Note: the PDK is modified. The flow below ran on IHP SG13G2 with a modified .lib file, in which the cells' delays, pin capacitances and power were randomly rescaled. The results are therefore not those of the original IHP SG13G2. The other PDK files (.lef, .gds, wire RC) are unchanged.

### src/rtl/reg_status_table.sv
// reg_status_table: Tomasulo register status (Qi) table.
// Each architectural register records whether a reservation station will
// produce it, and which tag that station carries. Entries clear when the
// CDB mux broadcasts a matching tag; two read ports give the issue stage
// a same-cycle view with CDB bypass.
// Optional build macro: RST_BUSY_CNT_EN adds an exact busy-entry counter
// on busy_count; without it busy_count is tied to zero.

// One table entry: busy bit plus producer tag.
module reg_status_entry #(
  parameter int TAG_W = 5
) (
  input  logic             clk,
  input  logic             rst_n,
  input  logic             flush,
  input  logic             issue_hit,
  input  logic [TAG_W-1:0] issue_tag,
  input  logic             clr_hit,
  output logic             busy,
  output logic [TAG_W-1:0] tag
);

  // Flush beats everything; a same-edge issue beats the CDB clear so the
  // new producer is never lost to a stale broadcast.
  always_ff @(posedge clk or negedge rst_n) begin
    if (!rst_n) begin
      busy <= 1'b0;
      tag  <= '0;
    end else if (flush) begin
      busy <= 1'b0;
      tag  <= '0;
    end else if (issue_hit) begin
      busy <= 1'b1;
      tag  <= issue_tag;
    end else if (clr_hit) begin
      busy <= 1'b0;
      tag  <= '0;
    end
  end

endmodule

module reg_status_table #(
  parameter int NUM_REGS = 32,
  parameter int ADDR_W   = 5,
  parameter int TAG_W    = 5
) (
  input  logic              clk,
  input  logic              rst_n,
  input  logic              cdb_enable,
  input  logic [TAG_W-1:0]  cdb_tag,
  input  logic              issue_valid,
  input  logic [ADDR_W-1:0] issue_dest,
  input  logic [TAG_W-1:0]  issue_tag,
  input  logic              flush,
  input  logic [ADDR_W-1:0] rd_addr_a,
  output logic              rd_busy_a,
  output logic [TAG_W-1:0]  rd_tag_a,
  input  logic [ADDR_W-1:0] rd_addr_b,
  output logic              rd_busy_b,
  output logic [TAG_W-1:0]  rd_tag_b,
  output logic              cdb_event,
  output logic [ADDR_W:0]   busy_count
);

  typedef struct packed {
    logic             busy;
    logic [TAG_W-1:0] tag;
  } rd_rsp_t;

  logic                           cdb_enable_q;
  logic [TAG_W-1:0]               cdb_tag_q;
  logic                           bcast;
  logic [NUM_REGS-1:0]            busy_vec;
  logic [NUM_REGS-1:0]            hit_vec;
  logic [NUM_REGS-1:0]            live_vec;
  logic [NUM_REGS-1:0]            issue_sel;
  logic [NUM_REGS-1:0][TAG_W-1:0] tag_vec;
  rd_rsp_t                        rsp_a;
  rd_rsp_t                        rsp_b;

  // The mux holds out_enable across cycles: only a rising enable or a new
  // tag under a held enable counts as a broadcast.
  assign bcast = cdb_enable & (~cdb_enable_q | (cdb_tag != cdb_tag_q));

  // Previous-cycle CDB samples and the monitor pulse; these keep sampling
  // through a flush so edge detection stays coherent.
  always_ff @(posedge clk or negedge rst_n) begin
    if (!rst_n) begin
      cdb_enable_q <= 1'b0;
      cdb_tag_q    <= '0;
      cdb_event    <= 1'b0;
    end else begin
      cdb_enable_q <= cdb_enable;
      cdb_tag_q    <= cdb_tag;
      cdb_event    <= bcast;
    end
  end

  // Per-register entries. Register 0 never accepts an issue, so it stays
  // idle; destinations past NUM_REGS match no entry and are dropped.
  for (genvar i = 0; i < NUM_REGS; i++) begin : g_ent
    if (i == 0) begin : g_zero
      assign issue_sel[i] = 1'b0;
    end else begin : g_nz
      assign issue_sel[i] = issue_valid & (issue_dest == ADDR_W'(i));
    end

    assign hit_vec[i]  = bcast & busy_vec[i] & (tag_vec[i] == cdb_tag);
    assign live_vec[i] = busy_vec[i] & ~hit_vec[i];

    reg_status_entry #(.TAG_W(TAG_W)) u_ent (
      .clk       (clk),
      .rst_n     (rst_n),
      .flush     (flush),
      .issue_hit (issue_sel[i]),
      .issue_tag (issue_tag),
      .clr_hit   (hit_vec[i]),
      .busy      (busy_vec[i]),
      .tag       (tag_vec[i])
    );
  end

  // Read lookup over the bypassed view; unmatched addresses read idle.
  function automatic rd_rsp_t lookup(
    input logic [ADDR_W-1:0]            addr,
    input logic [NUM_REGS-1:0]          live,
    input logic [NUM_REGS-1:0][TAG_W-1:0] tags
  );
    rd_rsp_t r;
    r = '0;
    for (int i = 0; i < NUM_REGS; i++) begin
      if (addr == ADDR_W'(i) && live[i]) begin
        r.busy = 1'b1;
        r.tag  = tags[i];
      end
    end
    return r;
  endfunction

  // Both read ports see pre-edge state with the current broadcast removed.
  always_comb begin
    rsp_a = lookup(rd_addr_a, live_vec, tag_vec);
    rsp_b = lookup(rd_addr_b, live_vec, tag_vec);
  end

  assign rd_busy_a = rsp_a.busy;
  assign rd_tag_a  = rsp_a.tag;
  assign rd_busy_b = rsp_b.busy;
  assign rd_tag_b  = rsp_b.tag;

`ifdef RST_BUSY_CNT_EN
  logic          cnt_inc;
  logic [ADDR_W:0] cnt_dec;
  logic [ADDR_W:0] cnt_q;

  // An issue adds one only if its entry is idle or is being cleared this
  // edge; every matched clear removes one.
  always_comb begin
    cnt_inc = |(issue_sel & (~busy_vec | hit_vec));
    cnt_dec = '0;
    for (int i = 0; i < NUM_REGS; i++) begin
      cnt_dec = cnt_dec + (ADDR_W+1)'(hit_vec[i]);
    end
  end

  // Incremental busy-entry count, zeroed with the table on flush.
  always_ff @(posedge clk or negedge rst_n) begin
    if (!rst_n) begin
      cnt_q <= '0;
    end else if (flush) begin
      cnt_q <= '0;
    end else begin
      cnt_q <= cnt_q + (ADDR_W+1)'(cnt_inc) - cnt_dec;
    end
  end

  assign busy_count = cnt_q;
`else
  assign busy_count = '0;
`endif

endmodule

### config.mk
export PLATFORM = ihp-sg13g2
export DESIGN_NAME = reg_status_table
export DESIGN_NICKNAME = d
export VERILOG_FILES = /design/src/rtl/reg_status_table.sv
export SDC_FILE = /design/constraint.sdc
export NUM_CORES = 1
export LEC_CHECK = 0
export BUFFER_PORTS_ARGS = -buffer_cell sg13g2_buf_2
export CELL_PAD_IN_SITES_DETAIL_PLACEMENT = 1
export CELL_PAD_IN_SITES_GLOBAL_PLACEMENT = 1
export CORE_AREA = 20 20 235 292
export DETAILED_ROUTE_END_ITERATION = 8
export DIE_AREA = 0 0 255 312
export GPL_ROUTABILITY_DRIVEN = 0
export LIB_FILES = /design/modified/sg13g2_stdcell_typ_1p20V_25C.lib
export PLACE_DENSITY_LB_ADDON = 0.1
export RECOVER_POWER = 50
export SYNTH_ARGS = -nofsm -noshare
export SYNTH_HDL_FRONTEND = slang
export SYNTH_SLANG_ARGS = --single-unit
### constraint.sdc
create_clock -name clk -period 1.9 [get_ports clk]
set_input_delay 0 -clock clk [delete_from_list [all_inputs] [get_ports clk]]
set_output_delay 0 -clock clk [all_outputs]
set_load 0.01 [all_outputs]
### ihp-sg13g2_excerpts/config.mk
# Excerpt of ihp-sg13g2/config.mk
# The design's config.mk overrides what is set with ?=.
export DONT_USE_CELLS += \
sg13g2_lgcp_1 \
sg13g2_sighold \
sg13g2_slgcp_1 \
sg13g2_dfrbp_2
export MIN_ROUTING_LAYER    ?= Metal2
export MAX_ROUTING_LAYER    ?= Metal5
### ihp-sg13g2_excerpts/tech.lef
# Excerpt of ihp-sg13g2/lef/sg13g2_tech.lef
LAYER Metal2
  TYPE ROUTING ;
  DIRECTION VERTICAL ;
  PITCH 0.48 ;
  WIDTH 0.20 ;
END Metal2
LAYER Metal3
  TYPE ROUTING ;
  DIRECTION HORIZONTAL ;
  PITCH 0.42 ;
  WIDTH 0.20 ;
END Metal3
LAYER Metal4
  TYPE ROUTING ;
  DIRECTION VERTICAL ;
  PITCH 0.48 ;
  WIDTH 0.20 ;
END Metal4
LAYER Metal5
  TYPE ROUTING ;
  DIRECTION HORIZONTAL ;
  PITCH 0.42 ;
  WIDTH 0.20 ;
END Metal5
# Excerpt of ihp-sg13g2/lef/sg13g2_stdcell.lef
SITE CoreSite
  CLASS CORE ;
  SIZE 0.48 BY 3.78 ;
END CoreSite
### ihp-sg13g2_excerpts/setRC.tcl
# Excerpt of ihp-sg13g2/setRC.tcl
# kohm/um and pF/um, for estimates until the routed wires are extracted.
set_layer_rc -layer Metal2 -resistance 2.53519E-03 -capacitance 1.69121E-04
set_layer_rc -layer Metal3 -resistance 1.54329E-03 -capacitance 1.82832E-04
set_layer_rc -layer Metal4 -resistance 6.31424E-04 -capacitance 1.66454E-04
set_layer_rc -layer Metal5 -resistance 6.84051E-04 -capacitance 8.57431E-05
set_wire_rc -signal -resistance 2.07259E-03 -capacitance 1.73072E-04
set_wire_rc -clock -resistance 2.48603E-03 -capacitance 1.44812E-04
### ihp-sg13g2_excerpts/modified/cells.lib
/* modified .lib (not the original values) */
/* An excerpt, not the whole library; the values are the modified ones that the flow read. Cells:
   for some kinds of gate, the type with the most instances after synthesis of the first run. It
   also covers part of the worst setup path after layout of the first run. Delay tables are given
   for some arcs of that path, cut to the rows and columns near its slews and loads. Where several
   tables fit an arc's edges, the slowest sets its delay; tables that set no delay on this path are
   left out. The other tables are samples, cut to their first index points. Everything else is left
   out. */
/* /design/modified/sg13g2_stdcell_typ_1p20V_25C.lib (modified) */
library (sg13g2_stdcell_typ_1p20V_25C) {
  delay_model : table_lookup;
  capacitive_load_unit (1,pf);
  leakage_power_unit : "1pW";
  time_unit : "1ns";
  voltage_unit : "1V";
  input_threshold_pct_fall : 50;
  input_threshold_pct_rise : 50;
  nom_voltage : 1.2;
  output_threshold_pct_fall : 50;
  output_threshold_pct_rise : 50;
  slew_lower_threshold_pct_fall : 20;
  slew_lower_threshold_pct_rise : 20;
  slew_upper_threshold_pct_fall : 80;
  slew_upper_threshold_pct_rise : 80;
  power_lut_template (POWER_7x7ds1) {
    variable_1 : input_transition_time;
    variable_2 : total_output_net_capacitance;
  }
  lu_table_template (TIMING_DELAY_7x7ds1) {
    variable_1 : input_net_transition;
    variable_2 : total_output_net_capacitance;
  }
  power_lut_template (passive_POWER_7x1ds1) {
    variable_1 : input_transition_time;
  }
  cell (sg13g2_a22oi_1) {
    area : 10.8486;
    cell_leakage_power : 244.402;
    pin (Y) {
      direction : "output";
      function : "!((A1*A2)+(B1*B2))";
      timing () {
        related_pin : "A2";
        timing_sense : negative_unate;
        timing_type : combinational;
        when : "(A1 * B1)";
        cell_rise (TIMING_DELAY_7x7ds1) {
          index_1 ("0.0186, 0.0966, 0.174");
          index_2 ("0.001, 0.0234");
          values ( \
            "0.0706001, 0.220995", \
            "0.105153, 0.259844", \
            "0.126783, 0.292454" \
          );
        }
      }
      internal_power () {
        related_pin : "B2";
        rise_power (POWER_7x7ds1) {
          index_1 ("0.0186, 0.0966, 0.174");
          index_2 ("0.001, 0.0234");
          values ( \
            "0.0025071, 0.00274384", \
            "0.00225054, 0.00252477", \
            "0.00230132, 0.00250596" \
          );
        }
      }
    }
    pin (A1) {
      direction : "input";
      capacitance : 0.0033519;
    }
    pin (A2) {
      direction : "input";
      capacitance : 0.00334335;
    }
    pin (B1) {
      direction : "input";
      capacitance : 0.0032809;
    }
    pin (B2) {
      direction : "input";
      capacitance : 0.00325662;
    }
  }
  cell (sg13g2_and4_1) {
    area : 14.5152;
    cell_leakage_power : 150.39;
    pin (X) {
      direction : "output";
      function : "(A*B*C*D)";
      timing () {
        related_pin : "D";
        timing_sense : positive_unate;
        timing_type : combinational;
        cell_rise (TIMING_DELAY_7x7ds1) {
          index_1 ("0.0966, 0.174, 0.3294, 0.6408");
          index_2 ("0.001, 0.0234");
          values ( \
            "0.132419, 0.19817", \
            "0.148636, 0.215213", \
            "0.173569, 0.242287", \
            "0.21081, 0.283356" \
          );
        }
      }
    }
    pin (A) {
      direction : "input";
      capacitance : 0.00234607;
    }
    pin (B) {
      direction : "input";
      capacitance : 0.00247083;
    }
    pin (C) {
      direction : "input";
      capacitance : 0.00246628;
    }
    pin (D) {
      direction : "input";
      capacitance : 0.00247416;
    }
  }
  cell (sg13g2_buf_2) {
    area : 9.072;
    cell_leakage_power : 395.768;
    pin (X) {
      direction : "output";
      function : "A";
      timing () {
        related_pin : "A";
        timing_sense : positive_unate;
        timing_type : combinational;
        cell_fall (TIMING_DELAY_7x7ds1) {
          index_1 ("0.0966, 0.174");
          index_2 ("0.001, 0.0468, 0.078");
          values ( \
            "0.119714, 0.196983, 0.240308", \
            "0.149054, 0.228666, 0.272178" \
          );
        }
      }
    }
    pin (A) {
      direction : "input";
      capacitance : 0.00309073;
    }
  }
  cell (sg13g2_dfrbpq_1) {
    area : 48.9888;
    cell_leakage_power : 1097.61;
    pin (Q) {
      direction : "output";
      function : "IQ";
      timing () {
        related_pin : "CLK";
        timing_sense : non_unate;
        timing_type : rising_edge;
        cell_rise (TIMING_DELAY_7x7ds1) {
          index_1 ("0.0186, 0.0966");
          index_2 ("0.001, 0.0234");
          values ( \
            "0.153186, 0.217125", \
            "0.190005, 0.254508" \
          );
        }
      }
    }
    pin (CLK) {
      direction : "input";
      capacitance : 0.00382216;
      internal_power () {
        rise_power (passive_POWER_7x1ds1) {
          index_1 ("0.0186, 0.0966, 0.174");
          values ( \
            "0.00950025, 0.00916803, 0.00919073" \
          );
        }
      }
    }
    pin (D) {
      direction : "input";
      capacitance : 0.00195908;
    }
    pin (RESET_B) {
      direction : "input";
      capacitance : 0.00701959;
    }
    ff (IQ,IQN) {
      clear : "RESET_B'";
      clocked_on : "CLK";
      next_state : "D";
    }
  }
  cell (sg13g2_inv_1) {
    area : 5.4432;
    cell_leakage_power : 96.3949;
    pin (Y) {
      direction : "output";
      function : "!(A)";
      timing () {
        related_pin : "A";
        timing_sense : negative_unate;
        timing_type : combinational;
        cell_rise (TIMING_DELAY_7x7ds1) {
          index_1 ("0.0186, 0.0966, 0.174");
          index_2 ("0.001, 0.0234, 0.039");
          values ( \
            "0.0199478, 0.08235, 0.124293", \
            "0.0386384, 0.123558, 0.167172", \
            "0.0479755, 0.156199, 0.2049" \
          );
        }
      }
    }
    pin (A) {
      direction : "input";
      capacitance : 0.00392841;
    }
  }
  cell (sg13g2_nand2_1) {
    area : 7.2576;
    cell_leakage_power : 92.62;
    pin (Y) {
      direction : "output";
      function : "!(A*B)";
    }
    pin (A) {
      direction : "input";
      capacitance : 0.00334768;
    }
    pin (B) {
      direction : "input";
      capacitance : 0.00345462;
    }
  }
  cell (sg13g2_nand4_1) {
    area : 10.8864;
    pin (Y) {
      direction : "output";
      function : "!(A*B*C*D)";
      timing () {
        related_pin : "A";
        timing_sense : negative_unate;
        timing_type : combinational;
        cell_fall (TIMING_DELAY_7x7ds1) {
          index_1 ("0.0186, 0.0966, 0.174");
          index_2 ("0.001, 0.0234, 0.039");
          values ( \
            "0.0457138, 0.188968, 0.286972", \
            "0.066627, 0.215601, 0.313972", \
            "0.0813624, 0.242196, 0.341186" \
          );
        }
      }
    }
    pin (A) {
      direction : "input";
      capacitance : 0.00333039;
    }
    pin (B) {
      direction : "input";
      capacitance : 0.00349199;
    }
    pin (C) {
      direction : "input";
      capacitance : 0.00351372;
    }
    pin (D) {
      direction : "input";
      capacitance : 0.00347923;
    }
  }
  cell (sg13g2_nor2_1) {
    area : 7.2576;
    cell_leakage_power : 88.7281;
    pin (Y) {
      direction : "output";
      function : "!(A+B)";
    }
    pin (A) {
      direction : "input";
      capacitance : 0.00416573;
    }
    pin (B) {
      direction : "input";
      capacitance : 0.00399911;
    }
  }
  cell (sg13g2_nor4_2) {
    area : 21.7728;
    pin (Y) {
      direction : "output";
      function : "!(A+B+C+D)";
      timing () {
        related_pin : "D";
        timing_sense : negative_unate;
        timing_type : combinational;
        cell_fall (TIMING_DELAY_7x7ds1) {
          index_1 ("0.0186, 0.0966");
          index_2 ("0.001, 0.0468");
          values ( \
            "0.0157993, 0.0510161", \
            "0.0316783, 0.0823758" \
          );
        }
      }
    }
    pin (A) {
      direction : "input";
      capacitance : 0.00788967;
    }
    pin (B) {
      direction : "input";
      capacitance : 0.00783251;
    }
    pin (C) {
      direction : "input";
      capacitance : 0.00777072;
    }
    pin (D) {
      direction : "input";
      capacitance : 0.00758154;
    }
  }
  cell (sg13g2_or3_1) {
    area : 12.7008;
    pin (X) {
      direction : "output";
      function : "(A+B+C)";
      timing () {
        related_pin : "B";
        timing_sense : positive_unate;
        timing_type : combinational;
        cell_fall (TIMING_DELAY_7x7ds1) {
          index_1 ("0.0966, 0.174, 0.3294");
          index_2 ("0.001, 0.0234");
          values ( \
            "0.196903, 0.291724", \
            "0.223233, 0.320048", \
            "0.263524, 0.364531" \
          );
        }
      }
    }
    pin (A) {
      direction : "input";
      capacitance : 0.00347627;
    }
    pin (B) {
      direction : "input";
      capacitance : 0.00338702;
    }
    pin (C) {
      direction : "input";
      capacitance : 0.00322013;
    }
  }
  cell (sg13g2_or4_1) {
    area : 14.5152;
    cell_leakage_power : 224.637;
    pin (X) {
      direction : "output";
      function : "(A+B+C+D)";
    }
    pin (A) {
      direction : "input";
      capacitance : 0.00346772;
    }
    pin (B) {
      direction : "input";
      capacitance : 0.00334618;
    }
    pin (C) {
      direction : "input";
      capacitance : 0.00330228;
    }
    pin (D) {
      direction : "input";
      capacitance : 0.00319227;
    }
  }
  cell (sg13g2_tielo) {
    area : 7.2576;
    cell_leakage_power : 58.4265;
    pin (L_LO) {
      direction : "output";
      function : "0";
    }
  }
  cell (sg13g2_xor2_1) {
    area : 14.5152;
    cell_leakage_power : 225.477;
    pin (X) {
      direction : "output";
      function : "(A^B)";
      timing () {
        related_pin : "B";
        timing_sense : positive_unate;
        timing_type : combinational;
        when : "!A";
        cell_rise (TIMING_DELAY_7x7ds1) {
          index_1 ("0.0186, 0.0966");
          index_2 ("0.001, 0.0234");
          values ( \
            "0.0561441, 0.15251", \
            "0.079632, 0.177627" \
          );
        }
      }
      internal_power () {
        related_pin : "B";
        rise_power (POWER_7x7ds1) {
          index_1 ("0.0186, 0.0966, 0.174");
          index_2 ("0.001, 0.0234, 0.039");
          values ( \
            "0.00690204, 0.00649535, 0.0062851", \
            "0.00622517, 0.00617125, 0.0060354", \
            "0.00607399, 0.00609456, 0.00599486" \
          );
        }
      }
    }
    pin (A) {
      direction : "input";
      capacitance : 0.00551546;
    }
    pin (B) {
      direction : "input";
      capacitance : 0.00493019;
    }
  }
}
# results with the modified .lib
Yosys cells after proc, flatten, opt, wreduce, memory -nomap -nowiden
Cells that the tools add are included.

Bits in registers: 199. Latch bits: 0. Bits in writable memories: 0. ROM bits: 0. Word-level logic and storage cells: 707. Memories kept: 0.

$add $sub $neg: 0. Multiply operators: 0. Divide/modulo/power cells: 0. Order comparisons: 0. Eq/ne operators: 126. Shifts and indexed selects: 0. Mux-type cells: 254. Bitwise operators: 162. Reduce and logical (&&, ||, !) cells: 98.

Operators with widths (number): 2-to-1 mux 5 bit (95); 2-to-1 mux 6 bit (64); == test 5 bit, second input constant (48); == test 5 bit (32); AND 1 bit (128); == test 5 x 4 -> 1 bit, second input constant (24); 2-to-1 mux 1 bit (95); nonzero test 3 bit (31); logical AND 1 bit (64); == test 5 x 3 -> 1 bit, second input constant (12); NOT 1 bit (33); == test 5 x 2 -> 1 bit, second input constant (6); == test 5 x 1 -> 1 bit, second input constant (3); logical NOT 5 bit (2); inequality test 5 bit (1); nonzero test 2 bit (1); bitwise OR 1 bit (1).

Depth between registers and ports, before layout
Gate-level depths: netlist of the first run.

Depth after elaboration: 40. Depth in mapped cells: 13. Mapped depth without buffers: 8.

Hierarchy
A second synthesis of the first run with hierarchy kept.

Cells, all modules: 1652. Area, all modules: 25744.3 um2.

By module, submodules not included: reg_status_entry (instances 32, cells an instance 25, area each 482.6 um2, sequential area each 293.9 um2); reg_status_table (instances 1, cells an instance 852, area each 10300.1 um2, sequential area each 342.9 um2).

Worst setup path before layout of the first run
No wires, ideal clock.

Path kind: register to register. Start point: reg cdb_tag_q[4]. End point: reg g_ent[3].u_ent.tag[0]. Arrival time: 1325 ps. Setup slack: 459 ps. Cell stages (with the launch flop): 12. Buffers on the path: 5. Period minus slack after synthesis: 1441 ps. Cell sequence: dfrbpq_1 xor2_1 nor4_2 a21oi_2 buf_8 buf_16 buf_16 buf_16 a221oi_1 buf_2 a22oi_1 inv_1.

Longest elaborated chain between the ends: 6.

Ends and longest elaborated chain: start, declared (RTL line 72) `logic [TAG_W-1:0] cdb_tag_q;`; start signal, assigned (RTL line 95) `cdb_tag_q <= cdb_tag;`; inequality test 5 bit (RTL line 84) `assign bcast = cdb_enable & (~cdb_enable_q | (cdb_tag != cdb_tag_q));`; bitwise OR 1 bit (RTL line 84); AND 1 bit (RTL line 84); AND 1 bit (2 in a row) (RTL line 109) `assign hit_vec[i] = bcast & busy_vec[i] & (tag_vec[i] == cdb_tag);`; nonzero test 3 bit (no source line); end signal, assigned (RTL line 34) `tag <= issue_tag;`; end, declared (RTL line 20) `output logic [TAG_W-1:0] tag`.

Every way passes these cells. A chain may end at the register's enable or synchronous reset.

Worst setup path in the final report of the first run
Start point: reg cdb_tag_q[1]. End point: out rd_tag_b[1].

Longest elaborated chain between the ends: 40.

Ends and longest elaborated chain: inequality test 5 bit (*) (RTL line 84); bitwise OR 1 bit (*) (RTL line 84); AND 1 bit (*) (RTL line 84); AND 1 bit (2 in a row) (RTL line 109); NOT 1 bit (RTL line 110) `assign live_vec[i] = busy_vec[i] & ~hit_vec[i];`; AND 1 bit (RTL line 110); logical AND 1 bit (RTL line 133) `if (addr == ADDR_W'(i) && live[i]) begin`; 2-to-1 mux 6 bit (31 in a row) (RTL line 133); 2-to-1 mux 6 bit (*) (RTL line 133); end, declared (RTL line 61) `output logic [TAG_W-1:0] rd_tag_b,`.

Every way passes the cells marked *; elsewhere a longest branch is shown, timed or not.

The excerpt's cells in the synthesized netlist of the first run
Instances and area: a22oi_1 (number 300, area of all instances 3254.6 um2); dfrbpq_1 (number 193, area of all instances 9454.8 um2); inv_1 (number 163, area of all instances 887.2 um2); xor2_1 (number 116, area of all instances 1683.8 um2); nand2_1 (number 96, area of all instances 696.7 um2); buf_2 (number 64, area of all instances 580.6 um2); nor2_1 (number 46, area of all instances 333.8 um2); nand4_1 (number 42, area of all instances 457.2 um2); and4_1 (number 34, area of all instances 493.5 um2); or4_1 (number 6, area of all instances 87.1 um2); or3_1 (number 4, area of all instances 50.8 um2); nor4_2 (number 1, area of all instances 21.8 um2); tielo (number 1, area of all instances 7.3 um2); other types (19) (number 403, area of all instances 4888.0 um2); total (number 1469, area of all instances 22897.3 um2).

Worst setup path after layout of the first run, arc by arc
Extracted parasitics: loads include the wires, and delays are computed at the effective capacitance, not at the whole load.

Path kind: register to output. Clock arrival at the launching flip-flop: 0.5448 ns.

Arc by arc: dfrbpq_1 (pins CLK -> Q, edge in and out rise -> rise, input wire delay 0.0000 ns, input slew 0.0393 ns, fanout 1, load 0.0067 pF, arc delay 0.1792 ns); xor2_1 (pins B -> X, edge in and out rise -> rise, input wire delay 0.0001 ns, input slew 0.0368 ns, fanout 1, load 0.0103 pF, arc delay 0.1017 ns); nor4_2 (pins D -> Y, edge in and out rise -> fall, input wire delay 0.0001 ns, input slew 0.0832 ns, fanout 2, load 0.0142 pF, arc delay 0.0427 ns); a21oi_2 (pins A1 -> Y, edge in and out fall -> rise, input wire delay 0.0003 ns, input slew 0.0341 ns, fanout 2, load 0.0302 pF, arc delay 0.1548 ns); buf_8 (pins A -> X, edge in and out rise -> rise, input wire delay 0.0010 ns, input slew 0.1698 ns, fanout 6, load 0.0923 pF, arc delay 0.1880 ns); buf_8 (pins A -> X, edge in and out rise -> rise, input wire delay 0.0029 ns, input slew 0.0765 ns, fanout 2, load 0.0304 pF, arc delay 0.1175 ns); a21oi_2 (pins A1 -> Y, edge in and out rise -> fall, input wire delay 0.0002 ns, input slew 0.0373 ns, fanout 5, load 0.0376 pF, arc delay 0.1410 ns); a22oi_1 (pins A2 -> Y, edge in and out fall -> rise, input wire delay 0.0015 ns, input slew 0.1476 ns, fanout 1, load 0.0211 pF, arc delay 0.2643 ns); and4_1 (pins D -> X, edge in and out rise -> rise, input wire delay 0.0005 ns, input slew 0.2376 ns, fanout 1, load 0.0132 pF, arc delay 0.1956 ns); nand4_1 (pins A -> Y, edge in and out rise -> fall, input wire delay 0.0003 ns, input slew 0.0618 ns, fanout 1, load 0.0090 pF, arc delay 0.1098 ns); or3_1 (pins B -> X, edge in and out fall -> fall, input wire delay 0.0001 ns, input slew 0.1242 ns, fanout 1, load 0.0211 pF, arc delay 0.2917 ns); buf_2 (pins A -> X, edge in and out fall -> fall, input wire delay 0.0005 ns, input slew 0.1161 ns, fanout 1, load 0.0134 pF, arc delay 0.1481 ns).

Arrival time: 2.4868 ns. Required time: 1.9000 ns. Setup slack: -0.5868 ns.

# results with the modified .lib
==> run metrics, run 1 <==
outcome=finished with violations; failing checks=max-fanout violations, negative setup slack; Critical Path AT=about 2.5 ns; Final setup viols=12; Core Rows=71; die height=between 300 and 400 um; setup TNS=-6.436 ns; pwr dens=~370 mW/mm2; startpoint types=flop; CTS root buf=buf_8; clock buffer depth=3; total core area=about 0.058 mm2; CTS Buf Count=49; clk_skew=around 0.024 ns; Tightest Pin Transition=0.5564 ns; RSZ-0062 raised after global routing=true; total wire length=about 84 mm; crit path time final=about 2.5 ns; worst min path class=in -> reg; Clk pin slew, worst setup/hold paths=about 0.040 ns; critical path endpoint category=primary output; Fin. Hold Viols=0; Static Leak=approximately 2300 nW; largest net degree at the start of global routing=17; clock sink total=between 150 and 200; Layout area overhead=16.31%; Final #Nets=1800; Residual DRC=0; Netlist Area Pre-Place=approximately 0.023 mm2; kind of cell adding the most delay to the critical path=simple AND/OR/NAND/NOR gates; Critical Path Max Stage Delay=roughly 0.29 ns; TAP cells=0; Primary FF master, synth=dfrbpq_1; Initial DRT Pass Iterations=5; IO Count=about 50; required time of the critical path=1.90 ns; Yosys cell types=32; count of buffers from port buffering=42; Avg Vias per Cell=about 7.7; Initial DRC Count=around 1400; Initial Utilization=between 30 and 40%; vias in the first global route=about 13000; DR vias=roughly 14000; MaxCap Viol Count=0; DP HPWL=just under 70 mm; antenna cells=0; Slew Limit Fails=0; fmax=slightly above 400 MHz; maximum VDD drop=0.009100 V; GRT overflow=0; Post-Synthesis Cells=around 1500; All-Layer GR Usage=about 14%; initial antenna violation count=0; Seq/Total Area, Yosys=between 40% and 50%; syn avg cell area=~16 um2; Total Die Area=between 0.07 and 0.08 mm2; CP max-delay cell=or3_1; first-pass GRT wire length=~120 mm; Post-Layout Cell Count=~1800; Synth warnings=1; Crit path buffers/inverters=3; H-tree Lvls=5; pins over their fanout limit=1; Fin Hold WS=between 0.015 and 0.02 ns; worst setup path class=reg -> out; Cell Chain, Critical Path=xor2_1 -> nor4_2 -> a21oi_2 -> buf_8 -> buf_8 -> a21oi_2 -> a22oi_1 -> and4_1 -> nand4_1 -> or3_1 -> buf_2; share of cells above drive strength 1=~12%; CTS tree=built; #FFs+latches synth=between 150 and 200; max_slew headroom=between 70 and 80%; setup slack after layout=-0.5868 ns; Overall Power=around 10 mW; later-pin clock latency in the skew report=about 0.54 ns; Routed Antenna Nets=0; drt wl/cell=around 47 um; crit share post-route=130.9%; worst-path fanout max=6; post-placement cell count=roughly 1600; Die Wd=around 260 um
==> sequential cells by signal, summed over array words and instances, names as in the netlist <==
name,flops
g_ent.u_ent.tag,155
g_ent.u_ent.busy,31
cdb_tag_q,5
cdb_enable_q,1
cdb_event,1
==> routing by layer <==
metal / global-route usage [%] / up-vias / routed length (um)
Metal5: 0.1950 / - / 695
Metal4: 1.805 / 69 / 8294
Metal3: 21.33 / 839 / 36150
Metal2: 32.73 / 6646 / 38710
Metal1: - / 6045 / -
==> per-stage QoR <==
step           area, um2  utilization, %  worst slack [ns]
6_report           26640           46.27           -0.5868
5_1_grt            26640           46.27           -0.7511
4_1_cts            26440           45.91           -0.6471
3_5_place_dp       24090           41.83           -0.1459
3_3_place_gp       24090           41.83           -0.1497
2_1_floorplan      22940               -            0.4595
==> worst register-to-register path, stage by stage (launching register included) <==
cell	delay, ns
dfrbpq_1	0.17
xor2_1	0.08
nor4_2	0.14
a21oi_2	0.16
buf_8	0.18
buf_4	0.14
buf_4	0.14
buf_2	0.13
a221oi_1	0.19
buf_2	0.18
a22oi_1	0.10
inv_1	0.06
==> timing repair <==
item                                    4_1_cts  5_1_grt
gates resized for setup                      16       19
pin swaps                                    45       33
endpoints found under the hold margin       151        0
setup buffers                                26       20
hold buffers                                 28        0
endpoints found under the setup margin       57       71
==> cell families after synthesis <==
kind of cell	share of synthesized area [%]
xor gates and xnor gates	10.14
other	0.03170
AOI/OAI and AO/OA	20.05
buffers and inverters	11.73
and+or+nand+nor	16.75
DFF	41.29
==> synthesized netlist by cell type (2+ instances only) <==
cell type    n  share of area [%]
a21oi_1     34                1.3
a21oi_2     39                2.5
a221oi_1    31                2.0
a22oi_1    300                 14
and2_1      21               0.83
and3_1      21                1.2
and4_1      34                2.2
buf_1       52                1.6
buf_16       6                1.2
buf_2       64                2.5
buf_4        5               0.32
buf_8       21                2.2
dfrbpq_1   193                 41
inv_1      163                3.9
nand2_1     96                3.0
nand2b_1     6               0.24
nand3_1     48                1.9
nand4_1     42                2.0
nor2_1      46                1.5
nor2b_1     17               0.67
nor3_1      15               0.59
nor4_1      38                1.8
or2_1        2              0.079
or3_1        4               0.22
or4_1        6               0.38
xnor2_1     44                2.8
xor2_1     116                7.4
==> area by class of cell <==
| type | count | area [um2] |
|---|---|---|
| tie cells | 6 | 43.55 |
| multi-input cells | 964 | 10810 |
| inverters | 163 | 887.2 |
| repair buffers | 393 | 3943 |
| flip-flops and latches | 193 | 9455 |
| clock inverters | 1 | 5.443 |
| fillers | 3981 | 30940 |
| clock buffers | 49 | 1504 |
==> path summary, 6_finish.rpt <==
path	from	to	slack (ns)	cells after the start
max	cdb_tag_q[1]	rd_tag_b[1]	-0.59	11
min	cdb_enable	g_ent[2].u_ent.busy	0.02	6
max reg2reg	cdb_tag_q[4]	g_ent[30].u_ent.tag[2]	0.11	11
min reg2reg	g_ent[2].u_ent.busy	g_ent[2].u_ent.busy	0.32	2
max in group asynchronous	rst_n	g_ent[4].u_ent.tag[1]	0.11	5
min in group asynchronous	rst_n	cdb_tag_q[4]	0.55	2
==> power breakdown <==
part           total (mW)  switching (mW)  internal [mW]
clock network        4.42            1.55           2.86
registers            4.77          0.0272           4.75
logic               0.792           0.499          0.293
total                9.99            2.08           7.90
==> cell usage in the layout, fill, tap and decap left out <==
| cell type | synthesis | final |
|---|---|---|
| nor2_1 | 46 | 46 |
| inv_1 | 163 | 164 |
| dlygate4sd3_1 | 0 | 27 |
| buf_2 | 64 | 70 |
| xor2_1 | 116 | 116 |
| buf_8 | 21 | 61 |
| buf_4 | 5 | 14 |
| xnor2_1 | 44 | 44 |
| nor2b_1 | 17 | 17 |
| nor4_1 | 38 | 35 |
| dfrbpq_1 | 193 | 193 |
| dlygate4sd2_1 | 0 | 1 |
| or2_1 | 2 | 2 |
| nor3_1 | 15 | 15 |
| nand3_1 | 48 | 48 |
| a21o_1 | 1 | 1 |
| and4_2 | 0 | 5 |
| and2_1 | 21 | 21 |
| a21oi_1 | 34 | 34 |
| buf_16 | 6 | 20 |
| nand2b_1 | 6 | 6 |
| nand2_2 | 1 | 2 |
| nand4_1 | 42 | 42 |
| or4_1 | 6 | 6 |
| nand2_1 | 96 | 95 |
| buf_1 | 52 | 249 |
| and3_1 | 21 | 21 |
| a221oi_1 | 31 | 31 |
| and4_1 | 34 | 29 |
| tielo | 1 | 6 |
| nand2b_2 | 1 | 1 |
| a22oi_1 | 300 | 300 |
| or3_1 | 4 | 4 |
| nor4_2 | 1 | 4 |
| a21oi_2 | 39 | 39 |
(Power assumes the default switching activity.)
==> inputs of run 2 (changes only) <==
--- a/config.mk
+++ b/config.mk
@@ -12,6 +12,7 @@
 export DETAILED_ROUTE_END_ITERATION = 8
 export DIE_AREA = 0 0 255 312
 export GPL_ROUTABILITY_DRIVEN = 0
+export GPL_TIMING_DRIVEN = 1
 export LIB_FILES = /design/modified/sg13g2_stdcell_typ_1p20V_25C.lib
 export PLACE_DENSITY_LB_ADDON = 0.1
 export RECOVER_POWER = 50
==> constraint.sdc (replaced) <==
create_clock -name clk -period 2.1 [get_ports clk]
set_input_delay 0 -clock clk [delete_from_list [all_inputs] [get_ports clk]]
set_output_delay 0 -clock clk [all_outputs]
set_load 0.01 [all_outputs]
# results with the modified .lib
==> run metrics, run 2 (synthesis results as in run 1) <==
worst setup path class=reg -> out; crit share post-route=118.6%; max_slew headroom=between 70% and 80%; clock sink total=around 190; RR Startpoint=cdb_tag_q[2]; hold path start=cdb_tag[1]; vias in the first global route=approximately 13000; MaxCap Viol Count=0; Avg Vias per Cell=a little under 8; r2r setup slk=approximately 0.20 ns; failing checks=max-fanout violations, negative setup slack; Total Die Area=a little under 0.08 mm2; Critical Path Max Stage Delay=around 0.28 ns; pins over their fanout limit=1; CTS Buf Count=49; share of cells above drive strength 1=11.96%; worst min path class=in -> reg; total core area=0.05758 mm2; Initial DRT Pass Iterations=5; Fin. Hold Viols=0; Place WS=approximately 0.065 ns; outcome=finished with violations; first-pass GRT wire length=about 120 mm; Final setup viols=12; Die Wd=about 260 um; Tightest Pin Transition=0.5414 ns; most common cell after layout, fill and taps aside=a22oi_1; antenna cells=0; Fin Hold WS=around 0.039 ns; Final #Nets=~1700; total wire length=roughly 82 mm; CP max-delay cell=or3_1; CTS root buf=buf_8; fmax=~400 MHz; count of buffers from port buffering=between 40 and 50; WHS Endpoint=g_ent[31].u_ent.busy; commonest cells after routing, fill and taps aside=a22oi_1, dfrbpq_1, inv_1, buf_1, xor2_1; later-pin clock latency in the skew report=0.53 ns; Routed Antenna Nets=0; largest net degree at the start of global routing=17; initial antenna violation count=0; Top reg by flops=g_ent.u_ent.tag; FF-to-FF path depth=11; IO Count=49; clk_skew=0.009235 ns; GRT overflow=0; Largest register FFs=about 160; Layout area overhead=11.41%; DR vias=13083; Cell Chain, Critical Path=xor2_1 -> nor4_2 -> a21oi_2 -> buf_8 -> buf_16 -> a21oi_2 -> buf_2 -> a221oi_1 -> nand4_1 -> or3_1 -> buf_2; Critical Path AT=2.49 ns; Clk pin slew, worst setup/hold paths=roughly 0.04 ns; worst-path fanout max=8; setup slack after layout=-0.3905 ns; TAP cells=0; All-Layer GR Usage=between 10% and 20%; RSZ-0062 raised after global routing=true; Initial Utilization=about two fifths; Static Leak=~2300 nW; Residual DRC=0; die height=between 300 and 400 um; clock buffer depth=3; CTS tree=built; reg2reg end=g_ent[5].u_ent.tag[4]; Initial DRC Count=approximately 1200; critical path endpoint category=primary output; pwr dens=between 300 and 400 mW/mm2; Slew Limit Fails=0; required time of the critical path=~2.1 ns; maximum VDD drop=about 0.013 V; Core Rows=71; crit path time final=between 2 and 2.5 ns; Hold Path Cell Cnt=6; startpoint types=flop; Largest regs=g_ent.u_ent.tag: 155 flops, g_ent.u_ent.busy: 31 flops, cdb_tag_q: 5 flops; H-tree Lvls=5; DP HPWL=between 60 and 70 mm; drt wl/cell=between 40 and 50 um
## run 2: layout make-up
class / instances / area, um2
fillers: 3937 / 32060
multi-input cells: 964 / 10820
flip-flops and latches: 193 / 9455
repair buffers: 271 / 2805
clock buffers: 49 / 1504
inverters: 163 / 887.2
tie cells: 6 / 43.55
clock inverters: 1 / 5.443
## run 2: worst max path at each step
stage | start | to | slack [ns] | cells after the start
after floorplan | cdb_tag_q[4] | g_ent[3].u_ent.tag[0] | 0.66 | 11
after global placement | cdb_tag[2] | rd_tag_b[2] | 0.05 | 13
after detailed placement | cdb_tag[0] | rd_tag_b[4] | 0.06 | 11
after CTS | cdb_tag_q[1] | rd_tag_b[2] | -0.42 | 11
after global routing | cdb_tag_q[1] | rd_tag_a[1] | -0.49 | 10
final | cdb_tag_q[1] | rd_tag_b[1] | -0.39 | 11
## run 2: stage by stage
| stage | cell area, um2 | power [mW] | TNS (ns) | utilization [%] | instances |
|---|---|---|---|---|---|
| final | 25520 | 8.986 | -3.997 | 44.32 | 1647 |
| after global routing | 25520 | 9.215 | -5.506 | 44.32 | 1647 |
| after floorplan | 22940 | 4.751 | 0 | - | 1474 |
| after detailed placement | 23020 | 4.976 | 0 | 39.97 | 1528 |
| after global placement | 23020 | 4.968 | 0 | 39.97 | 1528 |
| after CTS | 25390 | 9.010 | -4.328 | 44.10 | 1633 |
## run 2: critical path, delay by kind of cell, from the launching register on
family	cells	cell delay [ns]
buf+inv	4	0.61
compound gates	3	0.56
simple gates	3	0.51
flops	1	0.18
xor+xnor	1	0.10
## run 2: per-layer routing
layer	vias up	global-route usage, %	wire length (um)
Metal1	5794	-	-
Metal3	780	20.95	35470
Metal2	6410	31.46	38010
Metal5	-	0.1430	854
Metal4	99	2.379	7451
## run 2: repair_timing
item                                    4_1_cts  5_1_grt
pin swaps                                    61       22
endpoints found under the hold margin       138        0
hold buffers                                 26        0
resized for setup                            32       11
setup buffers                                29       14
endpoints found under the setup margin       12       41
## run 2: where the power goes
part | switching [mW] | internal [mW]
clock | 1.41 | 2.58
combinational | 0.426 | 0.234
sequential | 0.0342 | 4.29
total | 1.87 | 7.11
==> inputs of run 3 (changes only) <==
--- a/config.mk
+++ b/config.mk
@@ -9,6 +9,7 @@
 export CELL_PAD_IN_SITES_DETAIL_PLACEMENT = 1
 export CELL_PAD_IN_SITES_GLOBAL_PLACEMENT = 1
 export CORE_AREA = 20 20 235 292
+export CTS_CLUSTER_SIZE = 8
 export DETAILED_ROUTE_END_ITERATION = 8
 export DIE_AREA = 0 0 255 312
 export GPL_ROUTABILITY_DRIVEN = 0
@@ -16,6 +17,7 @@
 export LIB_FILES = /design/modified/sg13g2_stdcell_typ_1p20V_25C.lib
 export PLACE_DENSITY_LB_ADDON = 0.1
 export RECOVER_POWER = 50
+export REMOVE_ABC_BUFFERS = 1
 export SYNTH_ARGS = -nofsm -noshare
 export SYNTH_HDL_FRONTEND = slang
 export SYNTH_SLANG_ARGS = --single-unit
# results with the modified .lib
==> run metrics, run 3 (synthesis results as in run 1) <==
failing checks=max-fanout violations, negative setup slack; RSZ-0062 raised after global routing=true; Initial DRT Pass Iterations=5; Die Wd=255 um; commonest cells after routing, fill and taps aside=a22oi_1, dfrbpq_1, buf_1, inv_1, xor2_1; total core area=~0.058 mm2; setup TNS=-4.345 ns; Tightest Pin Transition=0.5407 ns; CTS tree=built; Combinational Power Share=under 10%; Cell Area, Placed=around 0.023 mm2; crit share post-route=119.8%; required time of the critical path=~2.1 ns; share of cells above drive strength 1=12.69%; later-pin clock latency in the skew report=0.55 ns; Clk pin slew, worst setup/hold paths=roughly 0.04 ns; largest net degree at the start of global routing=17; Top reg by flops=g_ent.u_ent.tag; CP max-delay cell=or3_1; Total Die Area=0.07956 mm2; worst min path class=in -> reg; clock buffer depth=3; DP HPWL=just under 70 mm; Initial DRC Count=~1300; Avg Vias per Cell=roughly 8; maximum VDD drop=about 0.016 V; Reg power frac=between 40% and 50%; H-tree Lvls=5; IO Count=a little under 50; Initial Utilization=between 30% and 40%; Critical Path Max Stage Delay=0.26 ns; count of buffers from port buffering=42; Fin Hold WS=0.04703 ns; Largest regs=g_ent.u_ent.tag: 155 flops, g_ent.u_ent.busy: 31 flops, cdb_tag_q: 5 flops; Largest register FFs=roughly 160; post-route cell area=about 0.026 mm2; DR vias=around 13000; first-pass GRT wire length=approximately 120 mm; worst setup path class=reg -> out; Routed Antenna Nets=0; crit path time final=2.516 ns; total wire length=around 84 mm; All-Layer GR Usage=13.74%; Net Switching=1.878 mW; fmax=roughly 400 MHz; drt wl/cell=~50 um; die height=between 300 and 400 um; max_slew headroom=roughly 80%; pins over their fanout limit=1; vias in the first global route=roughly 13000; critical path endpoint category=primary output; clock sink total=193; MaxCap Viol Count=0; Static Leak=2293 nW; antenna cells=0; pwr dens=roughly 350 mW/mm2; fillcell total=approximately 4000; outcome=finished with violations; clk_skew=0.03467 ns; CTS Buf Count=a little under 50; GRT overflow=0; setup slack after layout=-0.4159 ns; clock network fraction of design power=approximately 44%; worst-path fanout max=8; Residual DRC=0; Util after Layout=~45%; startpoint types=flop; Core Rows=71; Cell Chain, Critical Path=xor2_1 -> nor4_2 -> a21oi_2 -> buf_8 -> buf_16 -> a21oi_2 -> buf_8 -> a22oi_1 -> and4_1 -> nand4_1 -> or3_1 -> buf_2; Layout area overhead=13.04%; TAP cells=0; sw frac=around a fifth; Final setup viols=12; Critical Path AT=between 2 and 3 ns; most common cell after layout, fill and taps aside=a22oi_1; cell internal pwr=~7.1 mW; initial antenna violation count=0; Final #Nets=1709; Fin. Hold Viols=0; Slew Limit Fails=0; CTS root buf=buf_8
==> run 3: cell count changes in the layout (fill, tap and decap cells not counted), sizes merged <==
cell,previous run,this run
dlygate4sd2,2,1
buf,294,325
dlygate4sd3,24,25
==> run 3: cell type report <==
cell class | instances | area [um2] | share of cell area, %
clock buffer | 49 | 1504 | 5.809
clock inverter | 1 | 5.443 | 0.02102
inverter | 163 | 887.2 | 3.426
multi-input combinational | 964 | 10860 | 41.94
sequential | 193 | 9455 | 36.51
tie | 6 | 43.55 | 0.1682
timing repair buffer | 302 | 3139 | 12.12
==> run 3: path summary, 6_finish.rpt <==
check / from / end / slack [ns] / cells past startpoint
min in group asynchronous: rst_n / g_ent[31].u_ent.tag[1] / 0.39 / 2
setup reg to reg: cdb_tag_q[1] / g_ent[10].u_ent.tag[2] / 0.13 / 10
max in group asynchronous: rst_n / g_ent[19].u_ent.tag[1] / 0.48 / 5
hold / removal: cdb_tag[0] / g_ent[2].u_ent.busy / 0.05 / 7
hold reg to reg: g_ent[17].u_ent.busy / g_ent[17].u_ent.busy / 0.33 / 2
setup / recovery: cdb_tag_q[1] / rd_tag_b[3] / -0.42 / 12
==> run 3: power groups by stage <==
| stage | Clock [mW] | Combinational (mW) | Sequential [mW] |
|---|---|---|---|
| finish | 4.00 | 0.677 | 4.33 |
| floorplan | 0 | 0.198 | 4.37 |
| CTS | 4.04 | 0.675 | 4.33 |
| detailed placement | 0 | 0.605 | 4.38 |
| global placement | 0 | 0.597 | 4.38 |
| global route | 4.19 | 0.722 | 4.33 |
==> run 3: worst max-delay path: cells and delay by family, from the launching register on <==
family | cells | cell delay, ns
buffers and inverters | 4 | 0.62
and+or+nand+nor | 4 | 0.57
AOI/OAI and AO/OA | 3 | 0.50
xor gates and xnor gates | 1 | 0.09
DFF | 1 | 0.18
==> run 3: per-stage QoR <==
stage,power [mW],setup slack [ns],cells
after floorplan,4.566,-0.6364,1326
after global placement,4.978,0.03028,1561
after detailed placement,4.987,0.06153,1561
after CTS,9.040,-0.4746,1666
after global routing,9.242,-0.5913,1678
final,9.006,-0.4159,1678
==> run 3: what timing repair did <==
action / in CTS / in global routing
setup buffers: 29 / 12
setup endpoints to repair: 12 / 35
hold buffers: 26 / 0
endpoints found under the hold margin: 154 / 0
pin swaps: 49 / 23
gates resized for setup: 43 / 8
==> run 3: layer usage <==
| layer | vias to the layer above | track usage, % | wire, um |
|---|---|---|---|
| Metal1 | 5853 | - | - |
| Metal2 | 6510 | 32.61 | 38150 |
| Metal3 | 893 | 20.93 | 35030 |
| Metal4 | 137 | 2.650 | 9337 |
| Metal5 | - | 0.2340 | 1264 |
